<file path="config.mk">
export PLATFORM = asap7
export DESIGN_NAME = triple_accum
export DESIGN_NICKNAME = d
export VERILOG_FILES = /design/src/rtl/triple_accum.sv
export SDC_FILE = /design/constraint.sdc
export NUM_CORES = 1
export LEC_CHECK = 0
export BUFFER_PORTS_ARGS = -buffer_cell BUFx3_ASAP7_75t_R
export CORE_AREA = 1 1 7.8 8
export CORNER = WC
export DETAILED_ROUTE_END_ITERATION = 10
export DIE_AREA = 0 0 8.8 9
export GPL_ROUTABILITY_DRIVEN = 0
export GPL_TIMING_DRIVEN = 0
export PLACE_DENSITY_LB_ADDON = 0.25
export REMOVE_ABC_BUFFERS = 1
export SLEW_MARGIN = 0
export SYNTH_ARGS = -nofsm -noshare
export SYNTH_HDL_FRONTEND = slang
export SYNTH_SLANG_ARGS = --single-unit
</file>
<file path="constraint.sdc">
# times in ps, capacitances in fF
create_clock -name clk -period 1120 [get_ports clk]
set_input_delay 224 -clock clk [delete_from_list [all_inputs] [get_ports clk]]
set_output_delay 224 -clock clk [all_outputs]
set_load 1 [all_outputs]
</file>
<file path="src/rtl/triple_accum.sv">
// triple_accum: sums each group of NUM_SAMPLES accepted 6-bit triple results
// into one frame sum and presents it on a valid/ready output until taken.
// Two states: COLLECT accumulates samples, HOLD presents the finished sum.
module triple_accum #(
  parameter int DATA_W      = 6,
  parameter int NUM_SAMPLES = 4,
  localparam int SUM_W      = DATA_W + $clog2(NUM_SAMPLES),
  localparam int CNT_W      = $clog2(NUM_SAMPLES) + 1
) (
  input  logic              clk,
  input  logic              rst,
  input  logic              in_valid,
  output logic              in_ready,
  input  logic [DATA_W-1:0] in_data,
  output logic              out_valid,
  input  logic              out_ready,
  output logic [SUM_W-1:0]  out_sum,
  output logic [CNT_W-1:0]  out_count
);

  typedef enum logic {
    ST_COLLECT = 1'b0,
    ST_HOLD    = 1'b1
  } state_t;

  localparam logic [CNT_W-1:0] LAST_CNT = CNT_W'(NUM_SAMPLES - 1);

  state_t             state_q, state_d;
  logic [SUM_W-1:0]   acc_q, acc_d;
  logic [CNT_W-1:0]   cnt_q, cnt_d;
  logic [SUM_W-1:0]   sum_q, sum_d;
  logic               valid_q, valid_d;

  logic               in_accept;
  logic               out_accept;
  logic               last_sample;
  logic [SUM_W-1:0]   sample_ext;
  logic [SUM_W-1:0]   acc_plus;

  // Handshake decode; in_ready comes only from state so it never depends on out_ready.
  assign in_accept   = in_valid & in_ready;
  assign out_accept  = valid_q & out_ready;
  assign last_sample = (cnt_q == LAST_CNT);
  assign sample_ext  = {{(SUM_W - DATA_W){1'b0}}, in_data};
  assign acc_plus    = acc_q + sample_ext;

  // State and datapath registers; reset discards any partial or pending frame.
  always_ff @(posedge clk or posedge rst) begin
    if (rst) begin
      state_q <= ST_COLLECT;
      acc_q   <= '0;
      cnt_q   <= '0;
      sum_q   <= '0;
      valid_q <= 1'b0;
    end else begin
      state_q <= state_d;
      acc_q   <= acc_d;
      cnt_q   <= cnt_d;
      sum_q   <= sum_d;
      valid_q <= valid_d;
    end
  end

  // Next-state logic: leave COLLECT on the last sample, leave HOLD when the sink takes the sum.
  always_comb begin
    state_d = state_q;
    unique case (state_q)
      ST_COLLECT: if (in_accept && last_sample) state_d = ST_HOLD;
      ST_HOLD:    if (out_accept)               state_d = ST_COLLECT;
      default:                                  state_d = ST_COLLECT;
    endcase
  end

  // Datapath next values: accumulate accepted samples, publish and clear on frame end.
  always_comb begin
    acc_d   = acc_q;
    cnt_d   = cnt_q;
    sum_d   = sum_q;
    valid_d = valid_q;
    unique case (state_q)
      ST_COLLECT: begin
        if (in_accept) begin
          if (last_sample) begin
            sum_d   = acc_plus;
            valid_d = 1'b1;
            acc_d   = '0;
            cnt_d   = '0;
          end else begin
            acc_d = acc_plus;
            cnt_d = cnt_q + 1'b1;
          end
        end
      end
      ST_HOLD: begin
        // out_sum is deliberately kept after hand-off; only valid drops.
        if (out_accept) valid_d = 1'b0;
      end
      default: begin
        valid_d = 1'b0;
      end
    endcase
  end

  // Output decode: ready only while collecting, outputs straight from registers.
  always_comb begin
    in_ready  = (state_q == ST_COLLECT);
    out_valid = valid_q;
    out_sum   = sum_q;
    out_count = cnt_q;
  end

endmodule

</file>
==> results.tsv, run 1 <==
metric	value	unit
global-route wire length before repair	563	um
largest net degree at the start of global routing	22	
distinct cell type count after synthesis	35	
ANT nets after route	0	
Initial Util	43.2	%
worst setup slack after placement	532	ps
Internal Power	66.2	uW
Worst path depth	9	
max-cap check violation count	0	
H-tree depth	1	
Flop pwr share	32.8	%
Residual DRC	0	
number of global-route vias before repair	1244	
1st-iter DRT viols	45	
Hold Slack	84.2	ps
sw power	41.2	uW
RSZ-0062 raised after global routing	no	
CP delay by family, top	compound AO/OA/AOI/OAI gates	
post-CTS setup buffers	0	
crit path time final	505	ps
worst setup margin	615	ps
FF+latch count, synth	21	
f_max	1.98	GHz
hold-fix buffer count after cts	0	
outcome	complete, no violations	
first-pass detailed-route iteration total	2	
core area	45.6	um^2
Slowest-stage cell, CP	OA31x2	
Final Core Density	52.3	%
CTS sink cnt	21	
die height	9	um
post-route insts no fill	227	
Final Power	108	uW
clk slew on worst S/H paths	54	ps
Tcrit/Tclk final	45.1	%
Main synth FF type	DFFASRHQNx1	
layout cell share with drive strength beyond 1	36.7	%
Worst VDD drop	0.788	mV
total CTS buffers	3	
DP HPWL	266	um
Sw Ratio	38.3	%
slew margin rel.	12.0	%
count of input and output buffers	22	
Req. time, crit path	1187	ps
clock network power share	9.8	%
die area	79.2	um^2
GRT Resource Usage Total	5.66	%
# rows	25	
Layout Area Growth over Synthesis	21.0	%
post-DR vias/cell	5.83	
worst clock skew	8.19	ps
total grt overflow	0	
Avg Synthesized Cell Area	0.144	um^2
worst r2r path cells	9	
Critical Path Start Type	input port	
CP peak stage delay	56	ps
Syn Inst Count	137	
ys async rst share	100	%
Vias	1323	
CP Cell Sequence	BUFx3 -> AND2x2 -> FAx1 -> INVx1 -> MAJx2 -> AOI21x1 -> OA31x2 -> XNOR2x2 -> OA21x2	
wire length per cell	1.51	um
Max clock buf depth	2	
Cell Area, Synth	19.7	um^2
CP endpoint kind	register	
Worst Max-Slew Pin Slew	282	ps
design area	23.8	um^2
dpl cells	223	
Logic pwr share	57.4	%
P_leak	208	nW
pwr dens	4510	nW/um^2
ant diodes	0	
Synth warnings	1	
Hold Path Class	register to register	
CTS Root Cell	BUFx2	
Critical Path AT	572	ps
CTS tree	done	
dpl cell area	23.4	um^2
worst-skew pair later-pin latency	71	ps
Hold Path Depth	1	
Crit Path Max Fanout	5	
Final nets	189	
final hold vios	0	
post_cts resized	0	
final setup fails	0	
Slew Limit Fails	0	
final setup TNS	0	ps
Die X	8.80	um
Buffers & Inverters on Critical Path	2	
# IOs	23	
critical path class	input port to register	
post-synthesis sequential area ratio	40.4	%
total wire length	342	um
worst reg2reg max path, delay by kind of cell (launching register included):
kind	cells	stage delay, ps
AOI/OAI and AO/OA	3	118
DFF	1	110
adders and majority gates	2	88
xor gates and xnor gates	1	55
buffers and inverters	2	54
and+or+nand+nor	1	39
sequential cells by signal, indices dropped and copies added (netlist names):
register,flops
out_valid,1
acc_q,8
state_q,1
out_count,3
out_sum,8
metal layers:
metal	track usage (%)	wire (um)	share of wire, %
M2	11.6	123	36
M3	12.3	177	52
M4	1.46	25	7.3
M5	2.02	16	4.7
M6	0	0	0
M7	0	0	0
area by class of cell:
type	count	area, um^2
multi-input combinational	84	9.99
clock buffer	4	0.423
timing repair buffer	22	1.92
tie	21	0.919
tap	50	1.46
fill	236	21.7
inverter	25	1.17
sequential	21	7.96
cells in the mapped netlist (3+ instances only):
master,instances,share of area [%]
OAI22x1,3,2.2
XNOR2x2,9,7.3
OAI21x1,4,2.4
AO21x1,8,3.6
INVx1,22,4.9
AND3x1,5,2.2
AND2x2,7,3.1
BUFx2,3,1.1
DFFASRHQNx1,21,40
NAND2x1,11,4.9
AOI21x1,4,2.4
OA21x2,7,3.6
worst paths after layout:
check | start | to | slack, ps
max reg2reg | acc_q[0] | out_sum[6] | 653
min in group asynchronous | rst | out_valid | 214
min reg2reg | acc_q[4] | acc_q[4] | 84
max | in_data[0] | out_sum[6] | 615
min | acc_q[4] | acc_q[4] | 84
max in group asynchronous | rst | out_sum[2] | 846
cells in the final DEF, fill, tap and decap left out, types with 2 or more instances in the layout:
master,count
AND3x1,5
INVx2,2
NAND2x1,11
MAJx2,2
BUFx2,3
AND2x2,7
BUFx3,22
TIEHIx1,21
OAI21x1,4
NOR2x1,2
OA211x2,2
AO32x1,2
XNOR2x2,9
OR4x1,2
INVx1,22
OA21x2,7
AOI21x1,4
OR3x1,2
AO21x1,8
AO31x2,2
OA31x2,2
DFFASRHQNx1,21
OAI22x1,3
kinds of logic after synthesis:
| family | after synthesis | synth area share (%) |
|---|---|---|
| XOR/XNOR | 10 | 8.14 |
| other | 1 | 0.222 |
| buffers and inverters | 31 | 8.66 |
| AND/OR/NAND/NOR | 31 | 14.3 |
| flip-flops | 21 | 40.4 |
| adder cells (fa/ha/maj) | 3 | 2.37 |
| AO/OA/AOI/OAI | 40 | 25.9 |
power by group through the flow:
stage | registers, mW | logic [mW] | clock network [mW]
3_3_place_gp | 0.0356 | 0.0611 | 0
5_1_grt | 0.0360 | 0.0650 | 0.0112
3_5_place_dp | 0.0360 | 0.0620 | 0
2_1_floorplan | 0.0351 | 0.0495 | 0
4_1_cts | 0.0354 | 0.0622 | 0.0108
6_report | 0.0353 | 0.0617 | 0.0105
Power figures use the tool's default switching activity.
==> run 2, diff against run 1 <==
--- a/config.mk
+++ b/config.mk
@@ -5,11 +5,12 @@
 export SDC_FILE = /design/constraint.sdc
 export NUM_CORES = 1
 export LEC_CHECK = 0
+export ABC_AREA = 1
 export BUFFER_PORTS_ARGS = -buffer_cell BUFx3_ASAP7_75t_R
-export CORE_AREA = 1 1 7.8 8
+export CORE_AREA = 1 1 7.7 7.9
 export CORNER = WC
 export DETAILED_ROUTE_END_ITERATION = 10
-export DIE_AREA = 0 0 8.8 9
+export DIE_AREA = 0 0 8.7 8.9
 export GPL_ROUTABILITY_DRIVEN = 0
 export GPL_TIMING_DRIVEN = 0
 export PLACE_DENSITY_LB_ADDON = 0.25
==> constraint.sdc (replaced) <==
# times in ps, capacitances in fF
create_clock -name clk -period 470 [get_ports clk]
set_input_delay 94 -clock clk [delete_from_list [all_inputs] [get_ports clk]]
set_output_delay 94 -clock clk [all_outputs]
set_load 1 [all_outputs]
==> results.tsv, run 2 <==
metric	value	unit	change
ANT nets after route	0		unchanged
final setup fails	0		unchanged
CP peak stage delay	122	ps	was 56 ps
H-tree depth	1		unchanged
Slew Limit Fails	0		unchanged
# rows	25		unchanged
Synth warnings	1		unchanged
worst setup slack after placement	36.0	ps	was 532 ps
max-cap check violation count	0		unchanged
RSZ-0062 raised after global routing	no		unchanged
distinct cell type count after synthesis	27		was 35
post-synthesis sequential area ratio	41.5	%	was 40.4%
M2 wire length	110	um	was 123 um
Residual DRC	0		unchanged
outcome	complete, no violations		unchanged
CP Cell Sequence	NOR2x1 -> FAx1 -> NOR2x1 -> NAND3x1 -> INVx1 -> NOR3x1 -> OAI21x1 -> NAND2x2		was BUFx3 -> AND2x2 -> FAx1 -> INVx1 -> MAJx2 -> AOI21x1 -> OA31x2 -> XNOR2x2 -> OA21x2
Final Core Density	52.6	%	was 52.3%
post-CTS setup buffers	0		unchanged
Main synth FF type	DFFASRHQNx1		unchanged
Final nets	197		was 189
f_max	2.37	GHz	
Vias	1255		was 1323
Avg Synthesized Cell Area	0.136	um^2	was 0.144 um^2
dpl cells	231		was 223
Tcrit/Tclk final	89.7	%	
P_leak	203	nW	was 208 nW
CP delay by family, top	simple AND/OR/NAND/NOR gates		was compound AO/OA/AOI/OAI gates
post-DR vias/cell	5.34		was 5.83
CTS Root Cell	BUFx2		unchanged
clk slew on worst S/H paths	56	ps	was 54 ps
Req. time, crit path	515	ps	was 1187 ps
M4 WL	15	um	was 25 um
worst-skew pair later-pin latency	70	ps	was 71 ps
post_cts resized	0		unchanged
CP endpoint kind	register		unchanged
dpl cell area	23.2	um^2	was 23.4 um^2
number of global-route vias before repair	1250		was 1244
Critical Path Start Type	register		was input port
final hold vios	0		unchanged
total CTS buffers	3		unchanged
ys async rst share	100	%	unchanged
hold-fix buffer count after cts	0		unchanged
Critical Path AT	467	ps	was 572 ps
cell mode on critical path	NOR2x1		
worst setup margin	48.4	ps	was 615 ps
layout cell share with drive strength beyond 1	27.6	%	was 36.7%
Slowest-stage cell, CP	DFFASRHQNx1		was OA31x2
Detail Route M3 WL	171	um	was 177 um
Hold Path Class	input port to register		was register to register
global-route wire length before repair	522	um	was 563 um
design area	23.6	um^2	was 23.8 um^2
count of input and output buffers	22		unchanged
die height	8.90	um	was 9 um
Synth top area share	41.5	%	was 40.4%
ant diodes	0		unchanged
Syn Inst Count	141		was 137
Die X	8.70	um	was 8.80 um
commonest cells after routing, fill and taps aside	INVx1 (35), BUFx3 (22), DFFASRHQNx1 (21), TIEHIx1 (21), NOR2x1 (11)		was INVx1 (22), BUFx3 (22), DFFASRHQNx1 (21), TIEHIx1 (21), NAND2x1 (11)
total grt overflow	0		unchanged
die area	77.4	um^2	was 79.2 um^2
FF+latch count, synth	21		unchanged
Synth area leaders	DFFASRHQNx1 (41%), INVx1 (8.0%), XOR2x2 (6.7%)		was DFFASRHQNx1 (40%), XNOR2x2 (7.3%), INVx1 (4.9%)
1st-iter DRT viols	17		was 45
CTS tree	done		unchanged
largest net degree at the start of global routing	22		unchanged
first-pass detailed-route iteration total	2		unchanged
total wire length	306	um	was 342 um
leading area contributor after synthesis	DFFASRHQNx1		unchanged
worst clock skew	6.29	ps	was 8.19 ps
final setup TNS	0	ps	unchanged
pwr dens	10900	nW/um^2	was 4510 nW/um^2
post-route insts no fill	235		was 227
most common cell in the netlist	INVx1		unchanged
GRT Resource Usage Total	5.19	%	was 5.66%
CTS sink cnt	21		unchanged
commonest cells in the netlist	INVx1 (35), DFFASRHQNx1 (21), NOR2x1 (11)		was INVx1 (22), DFFASRHQNx1 (21), NAND2x1 (11)
crit path time final	422	ps	
Crit Path Max Fanout	4		was 5
Cell Area, Synth	19.2	um^2	was 19.7 um^2
critical path class	register to register		was input port to register
# IOs	23		unchanged
DP HPWL	254	um	was 266 um
Max clock buf depth	2		unchanged
slew margin rel.	11.9	%	was 12.0%
wire length per cell	1.30	um	was 1.51 um
most common cell after layout, fill and taps aside	INVx1		
Worst VDD drop	1.98	mV	was 0.788 mV
Worst Max-Slew Pin Slew	282	ps	about the same
Initial Util	42.8	%	was 43.2%
Layout Area Growth over Synthesis	22.9	%	was 21.0%
core area	44.8	um^2	was 45.6 um^2
Buffers & Inverters on Critical Path	1		was 2
## run 2: cell count changes after synthesis, sizes merged, moves of 3 or more
cell   change
AND2       -4
AOI21      +3
BUF        -4
INV       +14
NOR2      +11
OA21       -5
OAI21      +4
XNOR2      -7
XOR2       +8
## run 2: final cells by class
class                   count  area [um^2]
clock buffers               4        0.423
fillers                   243         21.2
inverters                  39         1.76
multi-input cells          78         9.14
flip-flops and latches     21         7.96
well taps                  50         1.46
tie cells                  21        0.919
repair buffers             22         1.92
## run 2: final timing paths
kind / from / endpoint / slack, ps / cells past startpoint
max: acc_q[0] / out_sum[6] / 48 / 8
min: out_ready / out_valid / 51 / 3
max reg2reg: acc_q[0] / out_sum[6] / 48 / 8
min reg2reg: out_count[2] / out_count[2] / 88 / 1
max in group asynchronous: rst / acc_q[0] / 327 / 2
min in group asynchronous: rst / out_count[1] / 87 / 2
## run 2: power by group
| group | internal [mW] | total, mW | switching [mW] |
|---|---|---|---|
| sequential | 0.0686 | 0.0846 | 0.0159 |
| combinational | 0.0720 | 0.147 | 0.0752 |
| clock | 0.0121 | 0.0248 | 0.0127 |
## run 2: cells by family after synthesis
group           share of synthesized area (%)
compound gates                           18.4
xor+xnor                                 9.26
fa+ha+maj                                1.75
buf+inv                                  10.7
flops                                    41.5
other cells                             0.228
simple gates                             18.2
## run 2: per-stage QoR
| stage | hold slack, ps | power [mW] |
|---|---|---|
| 2_1_floorplan | 84.2 | 0.203 |
| 6_report | 51.4 | 0.257 |
| 5_1_grt | 49.2 | 0.267 |
| 4_1_cts | 50.5 | 0.259 |
| 3_5_place_dp | 89.0 | 0.235 |
| 3_3_place_gp | 87.7 | 0.232 |
## run 2: layer usage
metal	share of wire, %	track usage [%]	up-vias
M2	36	9.59	703
M6	0	0	0
M1	-	-	491
M3	56	12.1	42
M5	2.6	1.13	0
M4	4.9	2.01	19
M7	0	0	-
## run 2: tightest hold or removal path: stages
cell and delay, ps:
BUFx3 20, AO21x1 27, NAND2x1 13
==> run 3, diff against run 2 <==
--- a/config.mk
+++ b/config.mk
@@ -7,10 +7,10 @@
 export LEC_CHECK = 0
 export ABC_AREA = 1
 export BUFFER_PORTS_ARGS = -buffer_cell BUFx3_ASAP7_75t_R
-export CORE_AREA = 1 1 7.7 7.9
+export CORE_AREA = 1 1 7 7.2
 export CORNER = WC
 export DETAILED_ROUTE_END_ITERATION = 10
-export DIE_AREA = 0 0 8.7 8.9
+export DIE_AREA = 0 0 8 8.2
 export GPL_ROUTABILITY_DRIVEN = 0
 export GPL_TIMING_DRIVEN = 0
 export PLACE_DENSITY_LB_ADDON = 0.25
==> results.tsv, run 3 (same netlist as run 2, synthesis figures left out) <==
metric	value	unit	change
first-pass detailed-route iteration total	2		unchanged
post_cts resized	0		unchanged
H-tree depth	1		unchanged
ANT nets after route	0		unchanged
# rows	22		was 25
worst r2r path cells	8		unchanged
total grt overflow	0		unchanged
outcome	complete, no violations		unchanged
CTS tree	done		unchanged
Critical Path AT	475	ps	was 467 ps
# IOs	23		unchanged
die area	65.6	um^2	was 77.4 um^2
wire length per cell	1.34	um	was 1.30 um
slew margin rel.	14.2	%	was 11.9%
Hold Slack	51.4	ps	about the same
f_max	2.33	GHz	was 2.37 GHz
CTS sink cnt	21		unchanged
Vias	1251		was 1255
GRT Resource Usage Total	6.35	%	was 5.19%
total CTS buffers	3		unchanged
Initial Util	54.4	%	was 42.8%
worst-skew pair later-pin latency	70	ps	about the same
CP endpoint kind	register		unchanged
Crit Path Max Fanout	4		unchanged
total wire length	308	um	was 306 um
Final nets	197		unchanged
crit path time final	429	ps	was 422 ps
Layout Area Growth over Synthesis	21.3	%	was 22.9%
layout cell share with drive strength beyond 1	27.6	%	unchanged
post-DR vias/cell	5.46		was 5.34
die height	8.20	um	was 8.90 um
core area	35.3	um^2	was 44.8 um^2
commonest cells after routing, fill and taps aside	INVx1 (35), BUFx3 (22), DFFASRHQNx1 (21), TIEHIx1 (21), NOR2x1 (11)		unchanged
Critical Path Start Type	register		unchanged
count of input and output buffers	22		unchanged
Final Core Density	66.0	%	was 52.6%
hold-fix buffer count after cts	0		unchanged
Tcrit/Tclk final	91.2	%	was 89.7%
Max clock buf depth	2		unchanged
pwr dens	10800	nW/um^2	was 10900 nW/um^2
Detail Route M3 WL	158	um	was 171 um
final setup fails	0		unchanged
final hold vios	0		unchanged
CTS Root Cell	BUFx2		unchanged
critical path class	register to register		unchanged
Hold Path Class	input port to register		unchanged
largest net degree at the start of global routing	22		unchanged
RSZ-0062 raised after global routing	no		unchanged
worst clock skew	6.42	ps	was 6.29 ps
Residual DRC	0		unchanged
Req. time, crit path	516	ps	was 515 ps
clk slew on worst S/H paths	55	ps	was 56 ps
DP HPWL	254	um	about the same
ant diodes	0		unchanged
most common cell after layout, fill and taps aside	INVx1		unchanged
Die X	8	um	was 8.70 um
1st-iter DRT viols	14		was 17
P_leak	200	nW	was 203 nW
number of global-route vias before repair	1292		was 1250
final setup TNS	0	ps	unchanged
post-CTS setup buffers	0		unchanged
M4 WL	21	um	was 15 um
max-cap check violation count	0		unchanged
global-route wire length before repair	543	um	was 522 um
Worst Max-Slew Pin Slew	275	ps	was 282 ps
Worst VDD drop	3.28	mV	was 1.98 mV
M2 wire length	113	um	was 110 um
Slew Limit Fails	0		unchanged
Hold Path Depth	3		unchanged
-- run 3: cell count changes in the layout (fill, tap and decap cells not counted) --
cell | before | now
BUFx10 | 1 | 0
BUFx2 | 3 | 4
-- run 3: per-layer routing --
layer  up-vias  global-route usage [%]  part of all wire [%]
M7           -                       0                     0
M1         490                       -                     -
M4          16                    1.84                   6.8
M3          58                    14.2                    51
M6           0                       0                     0
M5           0                    2.45                   4.5
M2         687                    12.3                    37
-- run 3: layout make-up --
cell class	instances	area, um^2
Fill cell	206	12.0
Multi-Input combinational cell	78	9.14
Sequential cell	21	7.96
Timing Repair Buffer	22	1.92
Inverter	39	1.76
Tap cell	44	1.28
Tie cell	21	0.919
Clock buffer	4	0.292
-- run 3: worst paths after layout --
kind                            slack [ps]    startpoint           end
max in group asynchronous              330           rst  out_count[2]
worst max register to register          41      acc_q[0]    out_sum[6]
min in group asynchronous               83           rst  out_count[1]
worst min register to register          87  out_count[2]  out_count[2]
worst max-delay path                    41      acc_q[0]    out_sum[6]
worst min-delay path                    51     out_ready       state_q
-- run 3: power by group --
group	internal, mW	leakage (nW)	switching, mW
Combinational	0.0720	147	0.0757
Sequential	0.0686	48.6	0.0159
Clock	0.00676	3.77	0.0126
-- run 3: critical path, cell delays in order, from the launching register on --
cell         delay [ps]
DFFASRHQNx1         124
NOR2x1               40
FAx1                 57
NOR2x1               46
NAND3x1              41
INVx1                25
NOR3x1               27
OAI21x1              27
NAND2x2              19
-- run 3: per-stage QoR --
| step | std cells | area, um^2 | worst slack [ps] | power, mW |
|---|---|---|---|---|
| after floorplan | 159 | 19.8 | 78.9 | 0.203 |
| after global placement | 225 | 23.0 | 37.9 | 0.231 |
| after detailed placement | 225 | 23.0 | 28.7 | 0.234 |
| after CTS | 229 | 23.3 | 38.4 | 0.253 |
| after global routing | 229 | 23.3 | 17.6 | 0.262 |
| final | 229 | 23.3 | 41.2 | 0.252 |
